File: src/rtl/divider_9_3_6_bits.sv
// Sequential restoring divider, 9-bit dividend by 3-bit divisor, one quotient bit per clock.
// Optional macro RNS_DIV_ZERO_CHECK_EN: a zero divisor skips the iterations and flags div_zero.
module divider_9_3_6_bits (
    input  logic       clk,
    input  logic       rst_n,
    input  logic       in_valid,
    output logic       in_ready,
    input  logic [8:0] dividend,
    input  logic [2:0] divisor,
    output logic       out_valid,
    input  logic       out_ready,
    output logic [5:0] quotient,
    output logic [2:0] remainder,
    output logic       overflow,
    output logic       div_zero
);

    // Handshake: a transfer happens on a rising edge where valid and ready are both high;
    // out_valid and the result fields hold steady until that edge, ready never depends on valid.
    typedef enum logic [1:0] {
        IDLE = 2'd0,
        CALC = 2'd1,
        DONE = 2'd2
    } state_t;

    state_t     state;
    state_t     state_next;

    logic [8:0] dvd_sr;
    logic [2:0] dsr;
    logic [3:0] pr;
    logic [8:0] q9;
    logic [3:0] count;

    logic       accept;
    logic       zero_skip;
    logic       last_step;
    logic [3:0] pr_shift;
    logic [3:0] pr_step;
    logic       q_bit;
    logic [8:0] q9_step;

    assign accept    = in_valid && in_ready;
    assign last_step = (state == CALC) && (count == 4'd0);

`ifdef RNS_DIV_ZERO_CHECK_EN
    assign zero_skip = accept && (divisor == 3'd0);
`else
    assign zero_skip = 1'b0;
`endif

    // One restoring step; pr never exceeds 13 so 4 bits suffice.
    always_comb begin
        pr_shift = {pr[2:0], dvd_sr[8]};
        q_bit    = (pr_shift >= {1'b0, dsr});
        pr_step  = q_bit ? (pr_shift - {1'b0, dsr}) : pr_shift;
        q9_step  = {q9[7:0], q_bit};
    end

    // State register
    always_ff @(posedge clk or negedge rst_n) begin
        if (!rst_n) begin
            state <= IDLE;
        end else begin
            state <= state_next;
        end
    end

    // Next-state logic
    always_comb begin
        state_next = state;
        case (state)
            IDLE: begin
                if (accept) begin
                    state_next = zero_skip ? DONE : CALC;
                end
            end
            CALC: begin
                if (count == 4'd0) begin
                    state_next = DONE;
                end
            end
            DONE: begin
                if (out_ready) begin
                    state_next = IDLE;
                end
            end
            default: state_next = IDLE;
        endcase
    end

    // Output logic, decoded from state only
    always_comb begin
        in_ready  = 1'b0;
        out_valid = 1'b0;
        case (state)
            IDLE:    in_ready  = 1'b1;
            DONE:    out_valid = 1'b1;
            default: begin
                in_ready  = 1'b0;
                out_valid = 1'b0;
            end
        endcase
    end

    // Iteration datapath
    always_ff @(posedge clk or negedge rst_n) begin
        if (!rst_n) begin
            dvd_sr <= '0;
            dsr    <= '0;
            pr     <= '0;
            q9     <= '0;
            count  <= '0;
        end else if (accept) begin
            dvd_sr <= dividend;
            dsr    <= divisor;
            pr     <= '0;
            q9     <= '0;
            count  <= 4'd8;
        end else if (state == CALC) begin
            dvd_sr <= {dvd_sr[7:0], 1'b0};
            pr     <= pr_step;
            q9     <= q9_step;
            if (count != 4'd0) begin
                count <= count - 4'd1;
            end
        end
    end

    // Result registers load only on entry to DONE.
    // A zero divisor leaves the shifted-in dividend bits in pr, so its remainder is forced to 0.
    always_ff @(posedge clk or negedge rst_n) begin
        if (!rst_n) begin
            quotient  <= '0;
            remainder <= '0;
            overflow  <= 1'b0;
        end else if (zero_skip) begin
            quotient  <= '0;
            remainder <= '0;
            overflow  <= 1'b0;
        end else if (last_step) begin
            quotient  <= q9_step[5:0];
            remainder <= (dsr == 3'd0) ? 3'd0 : pr_step[2:0];
            overflow  <= |q9_step[8:6];
        end
    end

`ifdef RNS_DIV_ZERO_CHECK_EN
    always_ff @(posedge clk or negedge rst_n) begin
        if (!rst_n) begin
            div_zero <= 1'b0;
        end else if (zero_skip) begin
            div_zero <= 1'b1;
        end else if (last_step) begin
            div_zero <= 1'b0;
        end
    end
`else
    assign div_zero = 1'b0;
`endif

endmodule
File: config.mk
export PLATFORM = ihp-sg13g2
export DESIGN_NAME = divider_9_3_6_bits
export DESIGN_NICKNAME = d
export VERILOG_FILES = /design/src/rtl/divider_9_3_6_bits.sv
export SDC_FILE = /design/constraint.sdc
export NUM_CORES = 1
export LEC_CHECK = 0
export ABC_AREA = 1
export BUFFER_PORTS_ARGS = -buffer_cell sg13g2_buf_2
export CAP_MARGIN = 20
export CORE_AREA = 18 18 103 106
export CTS_BUF_LIST = sg13g2_buf_4 sg13g2_buf_8
export CTS_CLUSTER_SIZE = 8
export DETAILED_ROUTE_END_ITERATION = 10
export DIE_AREA = 0 0 121 124
export PLACE_DENSITY = 0.78
export SLEW_MARGIN = 20
export SYNTH_ARGS = -nofsm -noshare
export SYNTH_HDL_FRONTEND = slang
export SYNTH_SLANG_ARGS = --single-unit
File: constraint.sdc
create_clock -name clk -period 1.25 [get_ports clk]
set_input_delay 0.0625 -clock clk [delete_from_list [all_inputs] [get_ports clk]]
set_output_delay 0.0625 -clock clk [all_outputs]
set_load 0.05 [all_outputs]
==> results of run 1 <==
-- synthesized netlist by cell type, drive strengths merged --
cell type | n | area, µm²
nand2 | 36 | 272
nand2b | 2 | 18.1
tielo | 1 | 7.26
a22oi | 9 | 97.6
nand3 | 6 | 54.4
dfrbpq | 39 | 1910
inv | 31 | 178
o21ai | 32 | 290
a21oi | 6 | 54.4
nor3 | 2 | 18.1
or3 | 1 | 12.7
nor2 | 14 | 123
xnor2 | 2 | 29.0
nor2b | 1 | 9.07
buf | 5 | 50.8
-- how the worst min path moves through the flow --
stage / end / slack [ns] / depth (start not counted)
4_1_cts: dvd_sr[0] / 0.01 / 3
3_3_place_gp: dsr[0] / 0.24 / 3
3_5_place_dp: dsr[2] / 0.24 / 3
2_1_floorplan: count[0] / 0.16 / 0
5_1_grt: dsr[0] / 0.02 / 3
6_report: dsr[0] / 0.02 / 3
-- flip-flops by register name (all words and copies together) (netlist names) --
name       cells
dsr            3
dvd_sr         9
state          2
quotient       6
count          4
q9             8
overflow       1
remainder      3
pr             3
-- report_power, final --
| part | internal, mW | switching (mW) |
|---|---|---|
| registers | 2.47 | 0.194 |
| clock network | 0.266 | 0.267 |
| logic | 0.498 | 1.04 |
| total | 3.24 | 1.50 |
-- worst reg2reg max path, delay by kind of cell (launching register included) --
| family | cells | stage delay (ns) |
|---|---|---|
| buffers and inverters | 1 | 0.07 |
| DFF | 1 | 0.21 |
| AOI/OAI and AO/OA | 1 | 0.16 |
| and+or+nand+nor | 7 | 0.46 |
-- per-layer routing --
metal,GRT usage,part of all wire,vias to the layer above
Metal1,-,-,727
Metal2,0.117,0.53,560
Metal3,0.0781,0.45,17
Metal4,0.00123,0.021,0
Metal5,0,0,-
-- placed cells by master, fill, tap and decap left out, drive strengths merged --
cell type    instances
buf                 50
dfrbpq              39
nand2               36
o21ai               32
inv                 32
nor2                14
a22oi                9
nand3                6
a21oi                6
nand2b               2
xnor2                2
nor3                 2
dlygate4sd3          2
nor2b                1
or3                  1
tielo                1
-- area by class of cell --
type,count,area share
sequential,39,0.532
clock inverter,1,0.00152
timing repair buffer,43,0.106
tie,1,0.00202
inverter,31,0.0495
multi-input combinational,111,0.273
clock buffer,9,0.0364
-- logic make-up (layout without fill, tap and decap cells) --
logic type             after synthesis  after routing
flip-flops                          39             39
AND/OR/NAND/NOR                     62             62
AO/OA/AOI/OAI                       47             47
XOR/XNOR                             2              2
buffers and inverters               36             84
other                                1              1
-- through the flow --
stage	std cells	total power, mW	utilization	hold WS, ns
3_3_place_gp	223	4.17	0.466	0.240
6_report	235	4.74	0.489	0.0179
2_1_floorplan	187	3.79	-	0.160
4_1_cts	234	4.77	0.487	0.0106
3_5_place_dp	223	4.23	0.466	0.241
5_1_grt	235	5.03	0.489	0.0153
==> flow_summary.yaml, run 1 <==
worst_setup_path:
  crit_path_max_incr_delay_ns: 0.21
  critPathLaunch: "dsr[0]"
  cp_cell_sequence: "inv_1, nor2_2, o21ai_1, nand2_1, nand2_2, nand2_1, nand2_1, nand3_1, nand2_1"
  crit_top_cell: "nand2_1"
  cp.depth: 9
  endpoint_kind: "register"
  cp_num_buf_inv: 1
  critPathKind: "reg -> reg"
  r2r_slack_ns: 0.23
  r2r_cells: 9
  rr_endpoint: "remainder[0]"
  crit_path_top_delay_cell: "dfrbpq_1"
  r2r_start: "dsr[0]"
  cp.arrival_ns: 1.13
  cp_max_fo: 5
  crit_path_end: "remainder[0]"
  critPathRequiredTime_ns: 1.36
  path_delay_family: "simple AND/OR/NAND/NOR gates"
  start_kind: "register"
logic_synthesis:
  ys_ff_latch: 39
  synth_compound_area_frac: 0.142
  ys_types: 20
  ys_warn_count: 1
  synth_xor_area_frac: 0.00929
  ys_seq_area_frac: 0.611
  syn_nets: 203
  netlist_instances: 187
  synthMuxAreaShare: 0
  syn-cell-area_um2: 3130
  synthSimpleGateAreaFrac: 0.163
  synth_comb_area_leader: "simple AND/OR/NAND/NOR gates"
  avgSynthCellArea_um2: 16.7
drt:
  num_vias: 1304
  metal2_length_mm: 2.61
  route.detailed.drc: 0
  metal4_length_um: 103
  metal3_length_mm: 2.19
  ant_nets: 0
  drt_pass1_iterations: 5
  post_drt_wl_per_cell_um: 20.8
  drt_iter0_drc: 70
  drt-total-wl_mm: 4.90
  viasPerCell: 5.55
cells_and_area:
  n_antenna_cell: 0
  final_nets: 252
  area_growth_pct: 14.9
  regArea_um2: 1910
  drive_gt1_frac: 0.204
  n_fill_cell: 444
  postLayoutCellArea_um2: 3590
  multi_input_area_um2: 980
cts:
  cts_resized: 0
  cts_root_buf: "buf_4"
  cts_max_level: 3
  clkSinkCount: 39
  ctsHoldBuffers: 1
  clockBufferDepth: 2
  cts_tree: "built"
  clkLatencyLatePin_ns: 0.23
  post-cts-setup-buffers: 0
  numCtsBuffers: 9
  path_clk_slew_ns: 0.04
sta:
  clock.fmax_mhz: 979
  layout_setup_ws_ns: 0.229
  grt_setup_unrepaired: "false"
  slew_headroom: 0.914
  drv_fanout: 0
  setup_viol: 0
  clock_skew_ns: 0.00523
  finalCritPeriodShare: 0.817
  totalNegativeSetupSlack_ns: 0
  worst_pin_slew_ns: 0.217
  slew_viol_final: 0
  finalHoldViolCount: 0
  min_period_ns: 1.02
min_path:
  min_from: "divisor[0]"
  hp-class: "in -> reg"
global_route:
  grt-ovfl-total: 0
  grtUsageTotal: 0.0482
  grt_pass1_vias: 1387
  grt_pass1_wl_mm: 7.89
  grt_max_degree: 9
  antenna_found_initial: 0
outcome:
  status: "finished clean"
run:
  cap_viol_max_count: 0
floorplanning:
  pin_count: 29
  die_area_um2: 15000
  coreArea_um2: 7340
  num_tap_cells: 0
  die_w_um: 121
  dieHeight_um: 124
  rows: 23
  start_util: 0.426
place:
  portBuffers: 27
  dp_hpwl_mm: 3.77
  dpl_cell_area_um2: 3420
  place.gp.congestion: 0.484
  pre_cts_ws_ns: 0.268
pwr:
  ir_worst_vdd_v: 0.0120
  cellLeakagePower_nw: 250
  power_density_nw_per_um2: 1320
Power figures use the tool's default switching activity.
==> inputs of run 2 (changes only) <==
Settings changed: ABC_AREA 1 to 0, CORE_AREA 18 18 103 106 to 18 18 106 109, DIE_AREA 0 0 121 124 to 0 0 124 127, PLACE_DENSITY 0.78 to 0.8.
Clock period 1.25 ns to 0.9 ns, I/O delays scaled along.
==> flow_summary.yaml, run 2 <==
outcome:
  status: "finished with violations"
  violations: "negative setup slack"
cts:
  clkSinkCount: 39
  numCtsBuffers: 9
  cts_max_level: 3
  cts_root_buf: "buf_4"
  clkLatencyLatePin_ns: 0.23
  cts_tree: "built"
  path_clk_slew_ns: 0.04
  clockBufferDepth: 2
logic_synthesis:
  syn-cell-area_um2: 3360
  synth_top_area_cell: "dfrbpq_1"
  avgSynthCellArea_um2: 17.0
  yosys-top-cells-area: "dfrbpq_1 57%, nand2_1 6.9%, o21ai_1 6.8%, nand3_1 3.2%, a22oi_1 2.9%"
  netlist_instances: 198
  synth_top_area_share: 0.569
  yosys-top-cells-count: "39 x dfrbpq_1, 32 x nand2_1, 25 x o21ai_1"
  ys_types: 29
  ys.flop_type: "dfrbpq_1"
  syn_nets: 214
  ys_seq_area_frac: 0.569
  ys_ff_latch: 39
  synth.most_common_cell: "dfrbpq_1"
  ys_warn_count: 1
drt:
  drt_iter0_drc: 72
  ant_nets: 0
  viasPerCell: 5.64
  route.detailed.drc: 0
  post_drt_wl_per_cell_um: 21.7
  drt_pass1_iterations: 4
  num_vias: 1710
  drt-total-wl_mm: 6.57
worst_setup_path:
  r2r_cells: 7
  cp_cell_sequence: "buf_1, inv_2, o21ai_1, a221oi_1, buf_2, mux2_1, o21ai_1"
  critPathRequiredTime_ns: 1.00
  r2r_start: "pr[0]"
  crit_top_cell: "o21ai_1"
  crit_path_top_delay_cell: "dfrbpq_2"
  rr_endpoint: "remainder[2]"
  cp_max_fo: 5
  path_delay_family: "compound AO/OA/AOI/OAI gates"
  cp_num_buf_inv: 3
  start_kind: "register"
  critPathKind: "reg -> reg"
  endpoint_kind: "register"
  cp.arrival_ns: 1.15
  crit_path_max_incr_delay_ns: 0.20
  r2r_slack_ns: -0.16
floorplanning:
  pin_count: 29
  coreArea_um2: 7600
  die_area_um2: 15700
  dieHeight_um: 127
  rows: 23
  num_tap_cells: 0
  start_util: 0.442
  die_w_um: 124
min_path:
  hp-class: "in -> reg"
  hold_path_depth: 3
  holdPathEnd: "dvd_sr[1]"
  min_from: "dividend[1]"
sta:
  grt_setup_unrepaired: "true"
  slew_headroom: 0.907
  setup_viol: 13
  layout_setup_ws_ns: -0.158
  slew_viol_final: 0
  min_period_ns: 1.06
  finalCritPeriodShare: 1.18
  drv_fanout: 0
  totalNegativeSetupSlack_ns: -0.818
  fin_hold_ws_ns: 0.0172
  finalHoldViolCount: 0
  worst_pin_slew_ns: 0.233
  clock_skew_ns: 0.00673
  clock.fmax_mhz: 945
cells_and_area:
  stdcell_count: 303
  top_regs: "dvd_sr: 9 flops, q9: 8 flops, quotient: 6 flops"
  multi_input_area_um2: 1400
  n_fill_cell: 405
  final_common_cell: "buf_1"
  final_cell_mix: "41 x buf_1, 37 x buf_2, 31 x dfrbpq_1"
  top_register: "dvd_sr"
  n_antenna_cell: 0
  area_growth_pct: 37.7
  final_nets: 314
  regArea_um2: 1930
  largest_reg_flops: 9
  drive_gt1_frac: 0.330
global_route:
  metal3_usage: 0.0917
  busiest_layer: "Metal2"
  grt-ovfl-total: 0
  grt_pass1_wl_mm: 10.3
  antenna_found_initial: 0
  grt_max_degree: 9
  grtUsageTotal: 0.0582
  metal2_usage: 0.149
  grt_pass1_vias: 1749
  grt_use_metal4: 0
pwr:
  power_density_nw_per_um2: 1800
  cellLeakagePower_nw: 216
  power.total_mw: 8.33
  ir_worst_vdd_v: 0.0122
place:
  dp_cells: 268
  dp_hpwl_mm: 4.59
  place.gp.congestion: 0.485
  portBuffers: 27
run:
  cap_viol_max_count: 0
[run 2: area by class of cell]
class,instances,area share
multi-input combinational,136,0.302
tie,1,0.00157
clock buffer,9,0.0282
clock inverter,7,0.00824
sequential,39,0.416
timing repair buffer,98,0.228
inverter,13,0.0161
[run 2: layer usage]
metal	vias up	wire (µm)
Metal4	0	105
Metal5	-	0
Metal1	911	-
Metal2	770	3690
Metal3	29	2780
[run 2: worst register-to-register path: stages (launching register included)]
cell and delay (ns):
dfrbpq_2 0.20, buf_1 0.10, inv_2 0.05, o21ai_1 0.07
a221oi_1 0.14, buf_2 0.12, mux2_1 0.16, o21ai_1 0.09
[run 2: through the flow]
stage / util / area [µm²] / worst slack, ns
floorplan: - / 3400 / -0.132
global placement: 0.525 / 3990 / -0.104
detailed placement: 0.525 / 3990 / -0.174
CTS: 0.575 / 4370 / -0.135
global route: 0.609 / 4620 / -0.196
finish: 0.609 / 4620 / -0.158
[run 2: cell families after synthesis]
group                     share of synthesized area
other                                       0.00216
DFF                                           0.569
AOI/OAI and AO/OA                             0.139
and+or+nand+nor                               0.217
muxes                                        0.0270
buffers and inverters                        0.0421
xor gates and xnor gates                    0.00432
[run 2: how the worst max path moves through the flow]
stage                         from      endpoint  cells after the start
final                        pr[0]  remainder[2]                      7
after CTS                   dsr[0]  remainder[2]                      6
after detailed placement     pr[0]  remainder[2]                      6
after global routing         pr[0]  remainder[2]                      7
after global placement      dsr[0]  remainder[2]                      5
after floorplan           state[1]         pr[0]                      6
[run 2: what timing repair did]
action / in CTS / in global routing
setup buffers: 10 / 5
resized for setup: 19 / 31
hold endpoints to repair: 2 / 3
endpoints found under the setup margin: 29 / 32
hold buffers: 2 / 3
pin swaps: 10 / 10
[run 2: report_power, final]
| part | internal [mW] | total [mW] | switching (mW) |
|---|---|---|---|
| combinational | 1.77 | 3.72 | 1.95 |
| sequential | 3.47 | 3.81 | 0.343 |
| clock | 0.390 | 0.798 | 0.408 |
==> inputs of run 3 (changes only) <==
Settings changed: REMOVE_ABC_BUFFERS from default to 1.
==> flow_summary.yaml, run 3 (synthesis results as in run 2) <==
cells_and_area:
  n_antenna_cell: 0
  final_cell_mix: "43 x buf_1, 40 x buf_2, 32 x dfrbpq_1"
  final_nets: 310
  top_regs: "dvd_sr: 9 flops, q9: 8 flops, quotient: 6 flops"
  drive_gt1_frac: 0.283
  final_common_cell: "buf_1"
  n_fill_cell: 424
  stdcell_count: 293
  top_register: "dvd_sr"
  largest_reg_flops: 9
  area_growth_pct: 30.9
sta:
  finalCritPeriodShare: 1.17
  drv_fanout: 0
  clock.fmax_mhz: 953
  slew_viol_final: 0
  clock_skew_ns: 0.00734
  fin_hold_ws_ns: 0.00937
  worst_pin_slew_ns: 0.199
  slew_headroom: 0.920
  layout_setup_ws_ns: -0.149
  setup_viol: 12
  min_period_ns: 1.05
  grt_setup_unrepaired: "true"
  finalHoldViolCount: 0
worst_setup_path:
  cp_cell_sequence: "nor2b_2, o21ai_1, a221oi_1, buf_2, mux2_1, o21ai_1"
  crit_path_max_incr_delay_ns: 0.20
  crit_path_top_delay_cell: "dfrbpq_2"
  endpoint_kind: "register"
  crit_top_cell: "o21ai_1"
  critPathKind: "reg -> reg"
  start_kind: "register"
  cp.arrival_ns: 1.16
  r2r_slack_ns: -0.15
  cp_max_fo: 3
  critPathRequiredTime_ns: 1.01
run:
  cap_viol_max_count: 0
pwr:
  cellLeakagePower_nw: 226
  ir_worst_vdd_v: 0.0203
  power_density_nw_per_um2: 1800
drt:
  metal4_length_um: 81
  ant_nets: 0
  num_vias: 1634
  drt_pass1_iterations: 4
  metal2_length_mm: 3.68
  routed.top_layer: "Metal4"
  post_drt_wl_per_cell_um: 21.4
  drt_iter0_drc: 78
  drt-total-wl_mm: 6.26
  route.detailed.drc: 0
  metal3_length_mm: 2.50
  viasPerCell: 5.58
global_route:
  antenna_found_initial: 0
  grt_max_degree: 9
  grtUsageTotal: 0.0577
  grt-ovfl-total: 0
  grt_pass1_vias: 1632
  grt_pass1_wl_mm: 10.1
floorplanning:
  start_util: 0.442
  num_tap_cells: 0
  rows: 23
  die_area_um2: 15700
  coreArea_um2: 7600
  pin_count: 29
  dieHeight_um: 127
  die_w_um: 124
cts:
  cts_max_level: 3
  cts_tree: "built"
  clockBufferDepth: 2
  cts_root_buf: "buf_4"
  path_clk_slew_ns: 0.04
  clkSinkCount: 39
  numCtsBuffers: 9
  clkLatencyLatePin_ns: 0.23
place:
  portBuffers: 27
  dp_hpwl_mm: 4.85
  place.gp.congestion: 0.486
  dp_cells: 273
outcome:
  violations: "negative setup slack"
  status: "finished with violations"
min_path:
  hp-class: "in -> reg"
run 3: changes by cell type in the layout (fill, tap and decap cells not counted), sizes merged:
cell	delta
buf	-4
inv	-6
run 3: stage by stage:
step / cell area [µm²] / utilization / worst slack (ns) / power [mW] / setup TNS, ns
after floorplan: 3290 / - / -0.327 / 5.55 / -4.12
after global placement: 4010 / 0.528 / -0.0994 / 6.69 / -0.484
after detailed placement: 4010 / 0.528 / -0.157 / 6.83 / -1.06
after CTS: 4270 / 0.563 / -0.124 / 7.76 / -0.800
after global routing: 4400 / 0.579 / -0.187 / 8.42 / -1.83
final: 4400 / 0.579 / -0.149 / 7.93 / -0.837
run 3: area by class of cell:
class,instances,area [µm²],area share
clock buffer,9,131,0.0297
clock inverter,1,5.44,0.00124
inverter,13,72.6,0.0165
multi-input combinational,136,1360,0.309
sequential,39,1920,0.437
tie,1,7.26,0.00165
timing repair buffer,94,898,0.204
run 3: critical path: cells and delay by family (launching register included):
kind / cells / cell delay [ns]
AOI/OAI and AO/OA: 3 / 0.30
DFF: 1 / 0.20
muxes: 1 / 0.16
and+or+nand+nor: 1 / 0.13
buffers and inverters: 1 / 0.13
run 3: timing repair:
action | in CTS | in global routing
gates cloned | 0 | 0
hold buffers | 3 | 2
hold endpoints to repair | 3 | 2
setup buffers | 4 | 1
pin swaps | 4 | 7
resized for setup | 13 | 20
setup endpoints to repair | 26 | 30
run 3: final timing paths:
path / from / endpoint / cells after the start
worst max-delay path: dsr[0] / remainder[2] / 6
worst min-delay path: out_ready / state[1] / 3
worst max register to register: dsr[0] / remainder[2] / 6
worst min register to register: quotient[3] / quotient[3] / 2
max in group asynchronous: rst_n / quotient[1] / 2
min in group asynchronous: rst_n / dsr[1] / 1
run 3: power by group:
part | total, mW | switching [mW] | internal [mW]
clock network | 0.750 | 0.381 | 0.369
logic | 3.40 | 1.84 | 1.56
registers | 3.79 | 0.321 | 3.46
run 3: layer usage:
metal / vias to the layer above / global-route usage
Metal2: 720 / 0.161
Metal5: - / 0
Metal1: 898 / -
Metal3: 16 / 0.0812
Metal4: 0 / 0
